## config.mk

```make
export PLATFORM = ihp-sg13g2
export DESIGN_NAME = seq_player
export DESIGN_NICKNAME = d
export VERILOG_FILES = /design/src/rtl/seq_pkg.sv /design/src/rtl/seq_player_tick_gen.sv /design/src/rtl/seq_player.sv
export SDC_FILE = /design/constraint.sdc
export NUM_CORES = 1
export LEC_CHECK = 0
export BUFFER_PORTS_ARGS = -buffer_cell sg13g2_buf_2
export CORE_AREA = 20 20 130 133
export CTS_BUF_LIST = sg13g2_buf_2 sg13g2_buf_4 sg13g2_buf_8
export CTS_CLUSTER_DIAMETER = 50
export CTS_CLUSTER_SIZE = 8
export DETAILED_ROUTE_END_ITERATION = 7
export DIE_AREA = 0 0 150 153
export GPL_TIMING_DRIVEN = 0
export RECOVER_POWER = 25
export SLEW_MARGIN = 20
export SYNTH_ARGS = -nofsm -noshare
export SYNTH_HDL_FRONTEND = slang
export SYNTH_SLANG_ARGS = --single-unit
```

## constraint.sdc

```tcl
create_clock -name clock_50 -period 3.83 [get_ports clock_50]
set_input_delay 0.383 -clock clock_50 [delete_from_list [all_inputs] [get_ports clock_50]]
set_output_delay 0.383 -clock clock_50 [all_outputs]
set_load 0.02 [all_outputs]
```

## src/rtl/seq_pkg.sv

```systemverilog
// seq_pkg: player FSM state encodings and the speed-to-display-duration table.
package seq_pkg;

    typedef enum logic [2:0] {IDLE, FETCH, LATCH, SHOW, GAP, DONE} state_t;

    function automatic logic [3:0] show_ticks(input logic [1:0] speed);
        return speed == 2'b00 ? 4'd8 : speed == 2'b01 ? 4'd6 : speed == 2'b10 ? 4'd4 : 4'd2;
    endfunction

endpackage

```

## src/rtl/seq_player_tick_gen.sv

```systemverilog
// tick_gen: prescaler pulsing tick every TICK_DIV cycles; clear restarts the count.
module tick_gen #(
    parameter int TICK_DIV = 5000000
) (
    input  logic clock_50,
    input  logic reset,
    input  logic clear,
    output logic tick
);

    localparam int W = TICK_DIV > 1 ? $clog2(TICK_DIV) : 1;

    logic [W-1:0] cnt_q, cnt_d;

    assign tick = cnt_q == W'(TICK_DIV - 1);

    always_comb cnt_d = (clear || tick) ? '0 : cnt_q + 1'b1;

    always_ff @(posedge clock_50) cnt_q <= reset ? '0 : cnt_d;

endmodule

```

## src/rtl/seq_player.sv

```systemverilog
// seq_player: plays round+1 pattern-ROM elements on the LEDs, each shown then blanked
// for a speed-dependent number of display ticks, then reports completion.
module seq_player
    import seq_pkg::*;
#(
    parameter int TICK_DIV = 5000000,
    parameter int SEQ_W    = 4
) (
    input  logic             clock_50,
    input  logic             reset,
    input  logic             start,
    input  logic [3:0]       round,
    input  logic [1:0]       speed,
    output logic [3:0]       rom_addr,
    input  logic [SEQ_W-1:0] rom_data,
    output logic [SEQ_W-1:0] led_out,
    output logic             busy,
    output logic             end_fpga
);

    state_t           state_q, state_d;
    logic [3:0]       idx_q, idx_d, round_q, round_d, tcnt_q, tcnt_d;
    logic [1:0]       speed_q, speed_d;
    logic [SEQ_W-1:0] led_q, led_d;
    logic [3:0]       show_t, gap_t;
    logic             tick, clear;

    tick_gen #(.TICK_DIV(TICK_DIV)) u_tick (
        .clock_50(clock_50),
        .reset   (reset),
        .clear   (clear),
        .tick    (tick)
    );

    assign show_t   = show_ticks(speed_q);
    assign gap_t    = show_t >> 1;
    assign rom_addr = idx_q;
    assign led_out  = state_q == SHOW ? led_q : '0;
    assign busy     = state_q != IDLE && state_q != DONE;
    assign end_fpga = state_q == DONE;

    always_comb begin
        state_d = state_q;
        idx_d   = idx_q;
        round_d = round_q;
        speed_d = speed_q;
        led_d   = led_q;
        tcnt_d  = tick ? tcnt_q + 1'b1 : tcnt_q;
        case (state_q)
            IDLE: if (start) begin
                state_d = FETCH;
                idx_d   = '0;
                round_d = round;
                speed_d = speed;
            end
            FETCH: state_d = LATCH;
            LATCH: begin
                state_d = SHOW;
                led_d   = rom_data;
            end
            SHOW: if (tick && tcnt_q == show_t - 4'd1) state_d = GAP;
            GAP: if (tick && tcnt_q == gap_t - 4'd1) begin
                state_d = idx_q == round_q ? DONE : FETCH;
                idx_d   = idx_q == round_q ? idx_q : idx_q + 1'b1;
            end
            DONE: if (!start) state_d = IDLE;
            default: state_d = IDLE;
        endcase
        if (!start && busy) state_d = IDLE;
        // Any state change restarts both the prescaler and the tick count.
        clear = state_d != state_q;
        if (clear) tcnt_d = '0;
    end

    always_ff @(posedge clock_50) begin
        if (reset) begin
            state_q <= IDLE;
            idx_q   <= '0;
            round_q <= '0;
            speed_q <= '0;
            tcnt_q  <= '0;
            led_q   <= '0;
        end else begin
            state_q <= state_d;
            idx_q   <= idx_d;
            round_q <= round_d;
            speed_q <= speed_d;
            tcnt_q  <= tcnt_d;
            led_q   <= led_d;
        end
    end

endmodule

```

==> results of run 1 <==
## flip-flops by register name, indices dropped and copies added (netlist names)
register      count
state_q           3
speed_q           2
led_q             4
tcnt_q            4
u_tick.cnt_q     23
rom_addr          4
round_q           4
## layout make-up
class / instances / area [µm²] / area share
tie: 44 / 319 / 0.0594
buffer: 17 / 185 / 0.0344
timing repair buffer: 32 / 261 / 0.0486
multi-input combinational: 211 / 2230 / 0.414
sequential: 44 / 2160 / 0.401
clock inverter: 4 / 21.8 / 0.00405
clock buffer: 9 / 131 / 0.0243
inverter: 14 / 76.2 / 0.0142
## logic make-up (layout without fill, tap and decap cells)
logic type | after synthesis | in the layout | share of synthesized area
AND/OR/NAND/NOR | 147 | 147 | 0.302
buffers and inverters | 31 | 76 | 0.0591
multiplexers | 4 | 4 | 0.0156
AO/OA/AOI/OAI | 29 | 29 | 0.0634
other | 1 | 44 | 0.00156
XOR/XNOR | 31 | 31 | 0.0964
flip-flops | 44 | 44 | 0.462
## worst paths after layout
path | startpoint | cells after the start | slack (ns) | end
worst min register to register | led_q[0]$_SDFFE_PP0P_ | 2 | 0.31 | led_q[0]$_SDFFE_PP0P_
worst max register to register | u_tick.cnt_q[0]$_SDFF_PP0_ | 10 | 1.96 | u_tick.cnt_q[21]$_SDFF_PP0_
worst max-delay path | u_tick.cnt_q[0]$_SDFF_PP0_ | 10 | 1.96 | u_tick.cnt_q[21]$_SDFF_PP0_
worst min-delay path | led_q[0]$_SDFFE_PP0P_ | 2 | 0.31 | led_q[0]$_SDFFE_PP0P_
## placed cells by master, fill, tap and decap left out
cell type  synthesis  routed
a21oi_1           14      14
and4_1             3       4
or4_1              1       1
buf_1             12      30
buf_8              1       1
mux2_1             4       4
inv_1             14      18
nor3_2            10      10
or3_1              2       2
xnor2_1           22      22
nand2b_1           3       3
or2_1              3       3
nor3_1            26      26
and3_1             2       2
buf_4              3      10
a221oi_1           5       5
a21o_1             1       1
nand2_1           28      28
nand3_1            6       6
dfrbpq_1          44      44
nor4_1             8       8
xor2_1             9       9
nor4_2             1       1
buf_2              0      16
tiehi              1      44
nand3b_1           2       2
buf_16             1       1
o21ai_1            8       8
nor2b_1            6       6
and2_1            12      12
nor2_1            23      23
nand4_1           10      10
a22oi_1            1       1
## worst register-to-register path, stage by stage, from the launching register on
cell and delay (ns):
dfrbpq_1 0.23, and4_1 0.21, and3_1 0.14, buf_1 0.13, nand4_1 0.12, buf_1 0.16, a221oi_1 0.18, buf_4 0.17
buf_16 0.08, buf_1 0.22, nor3_2 0.09
## metal layers
metal / global-route usage / share of wire / vias up
Metal3: 0.0746 / 0.44 / 24
Metal1: - / - / 1146
Metal5: 0 / 0 / -
Metal2: 0.117 / 0.55 / 928
Metal4: 0 / 0.014 / 0
## through the flow
step | power (mW) | utilization
after detailed placement | 0.689 | 0.438
after global routing | 0.906 | 0.448
after floorplan | 0.673 | -
final | 0.876 | 0.448
after global placement | 0.686 | 0.431
after CTS | 0.885 | 0.450
## power groups by stage
stage,Clock (mW),Sequential [mW],Combinational [mW]
6_report,0.196,0.631,0.0499
5_1_grt,0.220,0.630,0.0553
4_1_cts,0.204,0.631,0.0502
3_5_place_dp,0,0.639,0.0501
3_3_place_gp,0,0.639,0.0469
2_1_floorplan,0,0.638,0.0348
==> results by group, run 1 <==
Global route
  – Vias in the first global route: between 2,000 and 2,500
  – GRT overflow: 0
  – Largest net degree at the start of global routing: 9
  – Initial antenna violation count: 0
  – First-pass GRT wire length: 12,300 µm
  – Total track usage: 0.0469

Routing
  – 1st-iter DRT viols: between 100 and 150
  – DRC: 0
  – Via count: roughly 2,100
  – Routed Antenna Nets: 0
  – Routed wl Metal4: 110 µm
  – Post-DR wirelength/cell: 20.9 µm
  – 1st-pass router iterations: 4
  – WL Metal3: 3430 µm
  – Via/cell ratio: 5.59
  – Final wirelength: 7820 µm
  – Wl on Metal2: 4280 µm

Yosys
  – Top cells by count, synth: dfrbpq_1 (44), nand2_1 (28), nor3_1 (26)
  – Post-synth top area cell: dfrbpq_1
  – Most used flip-flop cell after synthesis: dfrbpq_1
  – Syn Area/Cell: 16.3 µm²
  – Top post-synthesis cells by area: dfrbpq_1 (46%), xnor2_1 (6.8%), nor3_1 (5.1%)
  – Most frequent cell after synthesis: dfrbpq_1
  – Seq/Total Area, Yosys: 0.462
  – Mapped cell area: 4670 µm²
  – Number of synthesized register bits: 44
  – Ys Warns: 1
  – Post-Syn Instances: ~290
  – Synth unique cells: 33
  – Area share of the largest cell type after synthesis: 0.462

Floorplanning
  – Initial Util: 0.389
  – Die width: approximately 150 µm
  – Die Y: 153 µm
  – Row Count: 29
  – Die area: 23,000 µm²
  – I/O pin count: 23
  – Core region area: 12,000 µm²
  – Well Taps: 0

STA
  – Setup tns final: 0 ns
  – Slew headroom: 0.854
  – Hold WS: about 0.31 ns
  – Max-fanout violation count: 0
  – Post-route minimum period: 1.87 ns
  – RSZ-0062 raised after global routing: false
  – Worst slew pin tran: roughly 0.37 ns
  – Finish-stage setup viols: 0
  – Max frequency: between 500 and 600 MHz
  – Setup WS post-layout: roughly 2.0 ns
  – Post-route clock period utilization: 0.487
  – Final Skew: 0.00891 ns
  – Final max-slew violation count: 0
  – Final hold violations: 0

Placement
  – Port bufs: 21
  – Post-DP HPWL: 6200 µm
  – Setup Slack @ Placement: 2.05 ns
  – Placed instance count: 362
  – Routability Congestion: 0.453
  – Post-Place Cell Area: 5250 µm²

Clocking
  – CTS Root Cell: buf_4
  – Clock Latency Late Sink: 0.23 ns
  – Total CTS buffers: 9
  – Post-CTS Repair Setup Buffers: 0
  – CTS resizes: 0
  – Clk slew on worst S/H paths: 0.04 ns
  – CTS Buffer Depth: 2
  – TritonCTS clock tree: built
  – Clk sink count: 44
  – CTS hold repair buffers: 0
  – Number of H-tree levels: 3

Pwr
  – Comb power frac: 0.057
  – NetSw: 0.140 mW
  – Sw Share: 0.160
  – Seq pwr share: 0.720
  – Int Pwr: 0.736 mW
  – Pleak: approximately 420 nW
  – VDD IR max: 3070 µV
  – Pwr/cell area: approximately 160 nW/µm²
  – Clock power share: 0.223

Critical path
  – Peak fanout along the critical path: 8
  – Worst endpoint data arrival time: slightly below 2 ns
  – WS Path Type: flip-flop to flip-flop
  – Setup crit end kind: flip-flop
  – Crit path max-delay family: buffers and inverters
  – Crit-path cells: and4_1 -> and3_1 -> buf_1 -> nand4_1 -> buf_1 -> a221oi_1 -> buf_4 -> buf_16 -> buf_1 -> nor3_2
  – Req. time, crit path: 3.94 ns
  – Slowest CP cell: dfrbpq_1
  – CP peak stage delay: 0.23 ns
  – CP Launch Type: flip-flop
  – Most frequent CP cell: buf_1
  – CP Buf/Inv Count: 5

Finish
  – Synth-to-Final Area Change: 15.2%
  – Nets: 386
  – FILL cells: 766
  – Post-route cell area: 5380 µm²
  – Non-Filler Instances: 375
  – Ant. Diodes: 0
  – Proportion of layout cells with a drive suffix above 1: 0.104

Flow run
  – Max-cap violations: 0

Outcome
  – Status: complete, no violations

Worst hold path
  – Hold Path Class: flip-flop to flip-flop
(Power assumes the default switching activity.)
==> run 2: changes to the inputs <==
Clock period 3.83 ns to 1.8 ns, I/O delays scaled along.
==> run 2 against run 1 <==
Clock power up 110%; design area rose by 0.30%; die area did not move; hold slack got worse by 0.19 ns; via count is 0.76% lower; power increased by 110%; combinational power is 110% higher; worst setup slack got worse by 1.8 ns; highest routed layer unchanged.
==> results by group, run 2 (synthesis results as in run 1) <==
Routing
  – Wl on Metal2: 4280 µm
  – Via count: ~2,100
  – Final wirelength: 7810 µm
  – Post-DR wirelength/cell: around 21 µm
  – 1st-iter DRT viols: 110
  – Top Layer Used: Metal4
  – WL Metal3: 3420 µm
  – Routed wl Metal4: 114 µm
  – Routed Antenna Nets: 0
  – 1st-pass router iterations: 4
  – Via/cell ratio: 5.55
  – DRC: 0

STA
  – Max-fanout violation count: 0
  – Post-route minimum period: 1.66 ns
  – Finish-stage setup viols: 0
  – Final hold violations: 0
  – Hold WS: between 0.1 and 0.15 ns
  – Worst slew pin tran: 0.362 ns
  – Final Skew: roughly 0.0091 ns
  – Post-route clock period utilization: 0.922
  – Setup WS post-layout: between 0.1 and 0.15 ns
  – Max frequency: ~600 MHz
  – Setup tns final: 0 ns
  – RSZ-0062 raised after global routing: false
  – Final max-slew violation count: 0
  – Slew headroom: 0.856

Pwr
  – VDD IR max: around 6600 µV
  – Pwr/cell area: around 350 nW/µm²
  – Pleak: 422 nW
  – Total power draw: roughly 1.9 mW

Clocking
  – Post-CTS Repair Setup Buffers: 0
  – CTS hold repair buffers: 0
  – Total CTS buffers: 9
  – CTS Root Cell: buf_4
  – Clk sink count: 44
  – TritonCTS clock tree: built
  – Clk slew on worst S/H paths: around 0.05 ns
  – Number of H-tree levels: 3
  – CTS Buffer Depth: 2
  – CTS resizes: 0
  – Clock Latency Late Sink: 0.23 ns

Finish
  – FILL cells: 768
  – Nets: between 300 and 400
  – Proportion of layout cells with a drive suffix above 1: 0.112
  – Synth-to-Final Area Change: 15.6%
  – Final Core Density: 0.449
  – Number of flip-flops in the largest register: 23
  – Ant. Diodes: 0
  – Register bank with the most flops: u_tick.cnt_q
  – Non-Filler Instances: 375
  – Post-route cell area: 5390 µm²
  – Commonest cells after routing, fill and taps aside: dfrbpq_1 (44), tiehi (44), buf_1 (28), nand2_1 (28), nor3_1 (26)

Global route
  – Vias in the first global route: 2,055
  – GRT overflow: 0
  – Largest net degree at the start of global routing: 9
  – Initial antenna violation count: 0
  – Total track usage: 0.0469
  – First-pass GRT wire length: 12,300 µm

Critical path
  – CP Launch Type: flip-flop
  – Peak fanout along the critical path: 8
  – Worst setup path endpoint: u_tick.cnt_q[21]$_SDFF_PP0_
  – Setup crit end kind: flip-flop
  – Worst reg2reg startpoint: u_tick.cnt_q[0]$_SDFF_PP0_
  – Reg2reg setup slack: 0.14 ns
  – Cell count of the worst reg-to-reg path: 10
  – Req. time, crit path: 1.91 ns
  – Worst r2r dst: u_tick.cnt_q[21]$_SDFF_PP0_
  – Slowest CP cell: dfrbpq_1
  – Crit-path cells: and4_2 -> and3_1 -> buf_4 -> nand4_1 -> buf_4 -> a221oi_1 -> buf_4 -> buf_16 -> buf_2 -> nor3_2
  – WS Path Type: flip-flop to flip-flop
  – Worst endpoint data arrival time: 1.77 ns
  – Most frequent CP cell: buf_4
  – Crit. Startpoint: u_tick.cnt_q[0]$_SDFF_PP0_
  – CP peak stage delay: 0.24 ns

Floorplanning
  – I/O pin count: 23
  – Die width: 150 µm
  – Core region area: 12,000 µm²
  – Initial Util: 0.389
  – Row Count: 29
  – Die Y: about 150 µm
  – Die area: between 20,000 and 25,000 µm²
  – Well Taps: 0

Placement
  – Routability Congestion: around 0.45
  – Setup Slack @ Placement: 0.0173 ns
  – Post-Place Cell Area: 5250 µm²
  – Post-DP HPWL: a little over 6000 µm
  – Port bufs: 21
  – Placed instance count: 362

Flow run
  – Max-cap violations: 0

Outcome
  – Status: complete, no violations

Worst hold path
  – Hold Path Class: input pin to flip-flop
==> run 2: worst min path at each step <==
stage                          startpoint               endpoint  slack [ns]  cells past startpoint
floorplan           led_q[0]$_SDFFE_PP0P_  led_q[0]$_SDFFE_PP0P_        0.28                      2
global placement    led_q[0]$_SDFFE_PP0P_  led_q[0]$_SDFFE_PP0P_        0.29                      2
detailed placement  led_q[0]$_SDFFE_PP0P_  led_q[0]$_SDFFE_PP0P_        0.30                      2
CTS                           rom_data[2]  led_q[2]$_SDFFE_PP0P_        0.11                      3
global route                  rom_data[2]  led_q[2]$_SDFFE_PP0P_         0.1                      3
finish                        rom_data[0]  led_q[0]$_SDFFE_PP0P_        0.12                      3
==> run 2: power by group <==
part           internal (mW)  switching (mW)  total [mW]
Sequential              1.33         0.00768        1.34
Clock                  0.191           0.226       0.417
Combinational         0.0412          0.0649       0.106
Total                   1.57           0.299        1.87
==> run 2: layout make-up <==
| cell class | count | area (µm²) | area share |
|---|---|---|---|
| Clock buffer | 9 | 131 | 0.0242 |
| Timing Repair Buffer | 32 | 261 | 0.0485 |
| Inverter | 14 | 76.2 | 0.0141 |
| Buffer | 17 | 200 | 0.0370 |
| Clock inverter | 4 | 21.8 | 0.00404 |
| Multi-Input combinational cell | 211 | 2230 | 0.413 |
| Sequential cell | 44 | 2160 | 0.400 |
| Tie cell | 44 | 319 | 0.0592 |
==> run 2: per-layer routing <==
metal	track usage	vias up
Metal5	0	-
Metal4	0	0
Metal3	0.0746	21
Metal2	0.117	915
Metal1	-	1146
==> run 2: critical path, delay by kind of cell (launching register included) <==
kind	cells	cell delay (ns)
compound gates	1	0.16
flops	1	0.24
simple gates	4	0.52
buf+inv	5	0.62
==> run 3: changes to the inputs <==
Settings changed: ABC_AREA set to 1, CORE_AREA 20 20 130 133 to 20 20 123 126, DIE_AREA 0 0 150 153 to 0 0 143 146.
==> run 3 against run 2 <==
Non-clock buffer count shrank 5; via count fell by 11%; area after synthesis decreased by 12%; utilization grew 2.6 points; critical path depth is 3 higher; highest routed layer unchanged; power is 6.8% higher; wire length is 20% lower; first-iteration DRC count decreased by 23%.
==> results by group, run 3 <==
Routing
  – Post-DR wirelength/cell: 16.4 µm
  – DRC: 0
  – Via/cell ratio: 4.91
  – 1st-pass router iterations: 4
  – Final wirelength: 6230 µm
  – Routed Antenna Nets: 0
  – 1st-iter DRT viols: between 80 and 90
  – Via count: 1,862

Critical path
  – Worst endpoint data arrival time: 1.76 ns
  – Setup crit end kind: flip-flop
  – Req. time, crit path: 1.91 ns
  – Peak fanout along the critical path: 4
  – WS Path Type: flip-flop to flip-flop
  – Crit-path cells: nand3_1 -> nor3_2 -> nand4_1 -> buf_2 -> nor3_2 -> nand4_1 -> buf_2 -> nor3_2 -> buf_2 -> nand2_2 -> inv_2 -> nand2b_2 -> a21oi_1
  – CP Launch Type: flip-flop
  – CP peak stage delay: 0.21 ns
  – CP Buf/Inv Count: 4
  – Slowest CP cell: dfrbpq_1
  – Crit path max-delay family: simple AND/OR/NAND/NOR gates

Global route
  – Initial antenna violation count: 0
  – First-pass GRT wire length: 10,500 µm
  – Metal3 Track Usage GR: 0.0662
  – GRT overflow: 0
  – GR Util Metal4: 0
  – GR Metal2 Demand/Resource: 0.115
  – Largest net degree at the start of global routing: 9
  – Most crowded layer after global routing: Metal2
  – Total track usage: 0.0441
  – Vias in the first global route: 1,873

Clocking
  – CTS Buffer Depth: 2
  – Clk sink count: 44
  – TritonCTS clock tree: built
  – CTS Root Cell: buf_4
  – CTS hold repair buffers: 0
  – Total CTS buffers: 9
  – Clk slew on worst S/H paths: 0.05 ns
  – Number of H-tree levels: 3
  – Clock Latency Late Sink: 0.23 ns

Yosys
  – Area share of the largest cell type after synthesis: 0.522
  – Syn Area/Cell: 14.6 µm²
  – Top cells by count, synth: dfrbpq_1 (44), nor2_1 (44), inv_1 (42)
  – Post-Syn Instances: between 200 and 300
  – Synth unique cells: 25
  – Most used flip-flop cell after synthesis: dfrbpq_1
  – Top post-synthesis cells by area: dfrbpq_1 (52%), nor2_1 (7.7%), nand2_1 (6.7%)
  – Seq/Total Area, Yosys: 0.522
  – Mapped cell area: between 4000 and 5000 µm²
  – Ys Warns: 1
  – Post-synth top area cell: dfrbpq_1
  – Number of synthesized register bits: 44

Placement
  – Post-DP HPWL: between 4000 and 5000 µm
  – Routability Congestion: 0.479
  – Port bufs: 22
  – Post-Place Cell Area: 4670 µm²

Pwr
  – Pleak: 352 nW
  – VDD IR max: 4930 µV
  – Pwr/cell area: approximately 400 nW/µm²

Finish
  – Most common cell after layout, fill and taps aside: inv_1
  – Commonest cells after routing, fill and taps aside: inv_1 (45), nor2_1 (44), dfrbpq_1 (44), tiehi (44), nand2_1 (36)
  – Nets: 390
  – Register bank with the most flops: u_tick.cnt_q
  – Synth-to-Final Area Change: 20.7%
  – FILL cells: between 600 and 700
  – Number of flip-flops in the largest register: 23
  – Proportion of layout cells with a drive suffix above 1: 0.137
  – Post-route cell area: ~5000 µm²
  – Ant. Diodes: 0

Floorplanning
  – I/O pin count: 23
  – Well Taps: 0
  – Die Y: 146 µm
  – Row Count: 27
  – Initial Util: 0.394
  – Core region area: between 10,000 and 15,000 µm²
  – Die width: between 100 and 150 µm
  – Die area: about 21,000 µm²

STA
  – Worst slew pin tran: 0.209 ns
  – Final max-slew violation count: 0
  – Final Skew: 0.00576 ns
  – Post-route clock period utilization: 0.922
  – Hold WS: 0.106 ns
  – Max frequency: 603 MHz
  – Final hold violations: 0
  – Finish-stage setup viols: 0
  – Slew headroom: 0.917
  – Post-route minimum period: 1.66 ns
  – Max-fanout violation count: 0

Worst hold path
  – Hold Path Class: input pin to flip-flop

Flow run
  – Max-cap violations: 0

Outcome
  – Status: complete, no violations
[run 3: cell types whose count changed in the layout (fill, tap and decap cells not counted), moves of 6 or more]
cell     delta
buf_1       -9
nand4_1     -6
nor4_1      -8
inv_1      +27
nand2_1     +8
xor2_1      -7
a21oi_1     +9
xnor2_1    -13
nor2_1     +21
buf_2       +7
and2_1     -11
[run 3: final timing paths]
kind                              start                     endpoint  slack, ns  cells past startpoint
max reg2reg  u_tick.cnt_q[0]$_SDFF_PP0_  u_tick.cnt_q[19]$_SDFF_PP0_       0.14                     13
min reg2reg  u_tick.cnt_q[0]$_SDFF_PP0_   u_tick.cnt_q[0]$_SDFF_PP0_       0.29                      1
min                            round[1]      round_q[1]$_SDFFE_PP0P_       0.11                      3
max          u_tick.cnt_q[0]$_SDFF_PP0_  u_tick.cnt_q[19]$_SDFF_PP0_       0.14                     13
[run 3: kinds of logic (layout without fill, tap and decap cells)]
family | count (synthesis) | after routing | synth area share
compound gates | 36 | 36 | 0.0791
simple gates | 144 | 144 | 0.293
other cells | 1 | 44 | 0.00176
flops | 44 | 44 | 0.522
xor+xnor | 11 | 11 | 0.0387
buf+inv | 47 | 100 | 0.0651
[run 3: cell type report]
| type | count | area, µm² | share of cell area |
|---|---|---|---|
| inverter | 43 | 238 | 0.0477 |
| timing repair buffer | 40 | 343 | 0.0689 |
| multi-input combinational | 191 | 1740 | 0.349 |
| sequential | 44 | 2160 | 0.433 |
| buffer | 4 | 32.7 | 0.00656 |
| tie | 44 | 319 | 0.0641 |
| clock inverter | 4 | 21.8 | 0.00437 |
| clock buffer | 9 | 131 | 0.0262 |
[run 3: power by group]
part / switching [mW] / internal [mW]
clock: 0.218 / 0.190
combinational: 0.117 / 0.0720
sequential: 0.0200 / 1.37
total: 0.356 / 1.64
[run 3: what timing repair did]
action | in CTS | in global routing
endpoints found under the setup margin | 16 | 18
setup buffers | 5 | 9
pin swaps | 3 | 7
hold endpoints to repair | 0 | 0
resized for setup | 0 | 12
[run 3: worst reg2reg max path, stage by stage (launching register included)]
cell      delay (ns)
dfrbpq_1        0.21
nand3_1         0.12
nor3_2          0.13
nand4_1         0.13
buf_2           0.12
nor3_2          0.14
nand4_1         0.15
buf_2           0.12
nor3_2          0.10
buf_2           0.12
nand2_2         0.06
inv_2           0.04
nand2b_2        0.04
a21oi_1         0.07
[run 3: per-layer routing]
layer   up-vias  routed length [µm]
Metal1     1088                   -
Metal2      760                3650
Metal3       14                2510
Metal4        0                  67
Metal5        -                   0
[run 3: per-stage QoR]
stage | utilization | instances | TNS, ns | setup WS [ns] | power, mW
final | 0.475 | 379 | 0 | 0.141 | 1.99
after global routing | 0.475 | 379 | -0.140 | -0.0263 | 2.08
after CTS | 0.463 | 370 | 0 | 0.00223 | 1.99
after detailed placement | 0.445 | 352 | -0.939 | -0.0856 | 1.58
after global placement | 0.443 | 348 | 0 | 0.0313 | 1.57
after floorplan | - | 326 | 0 | 0.233 | 1.53
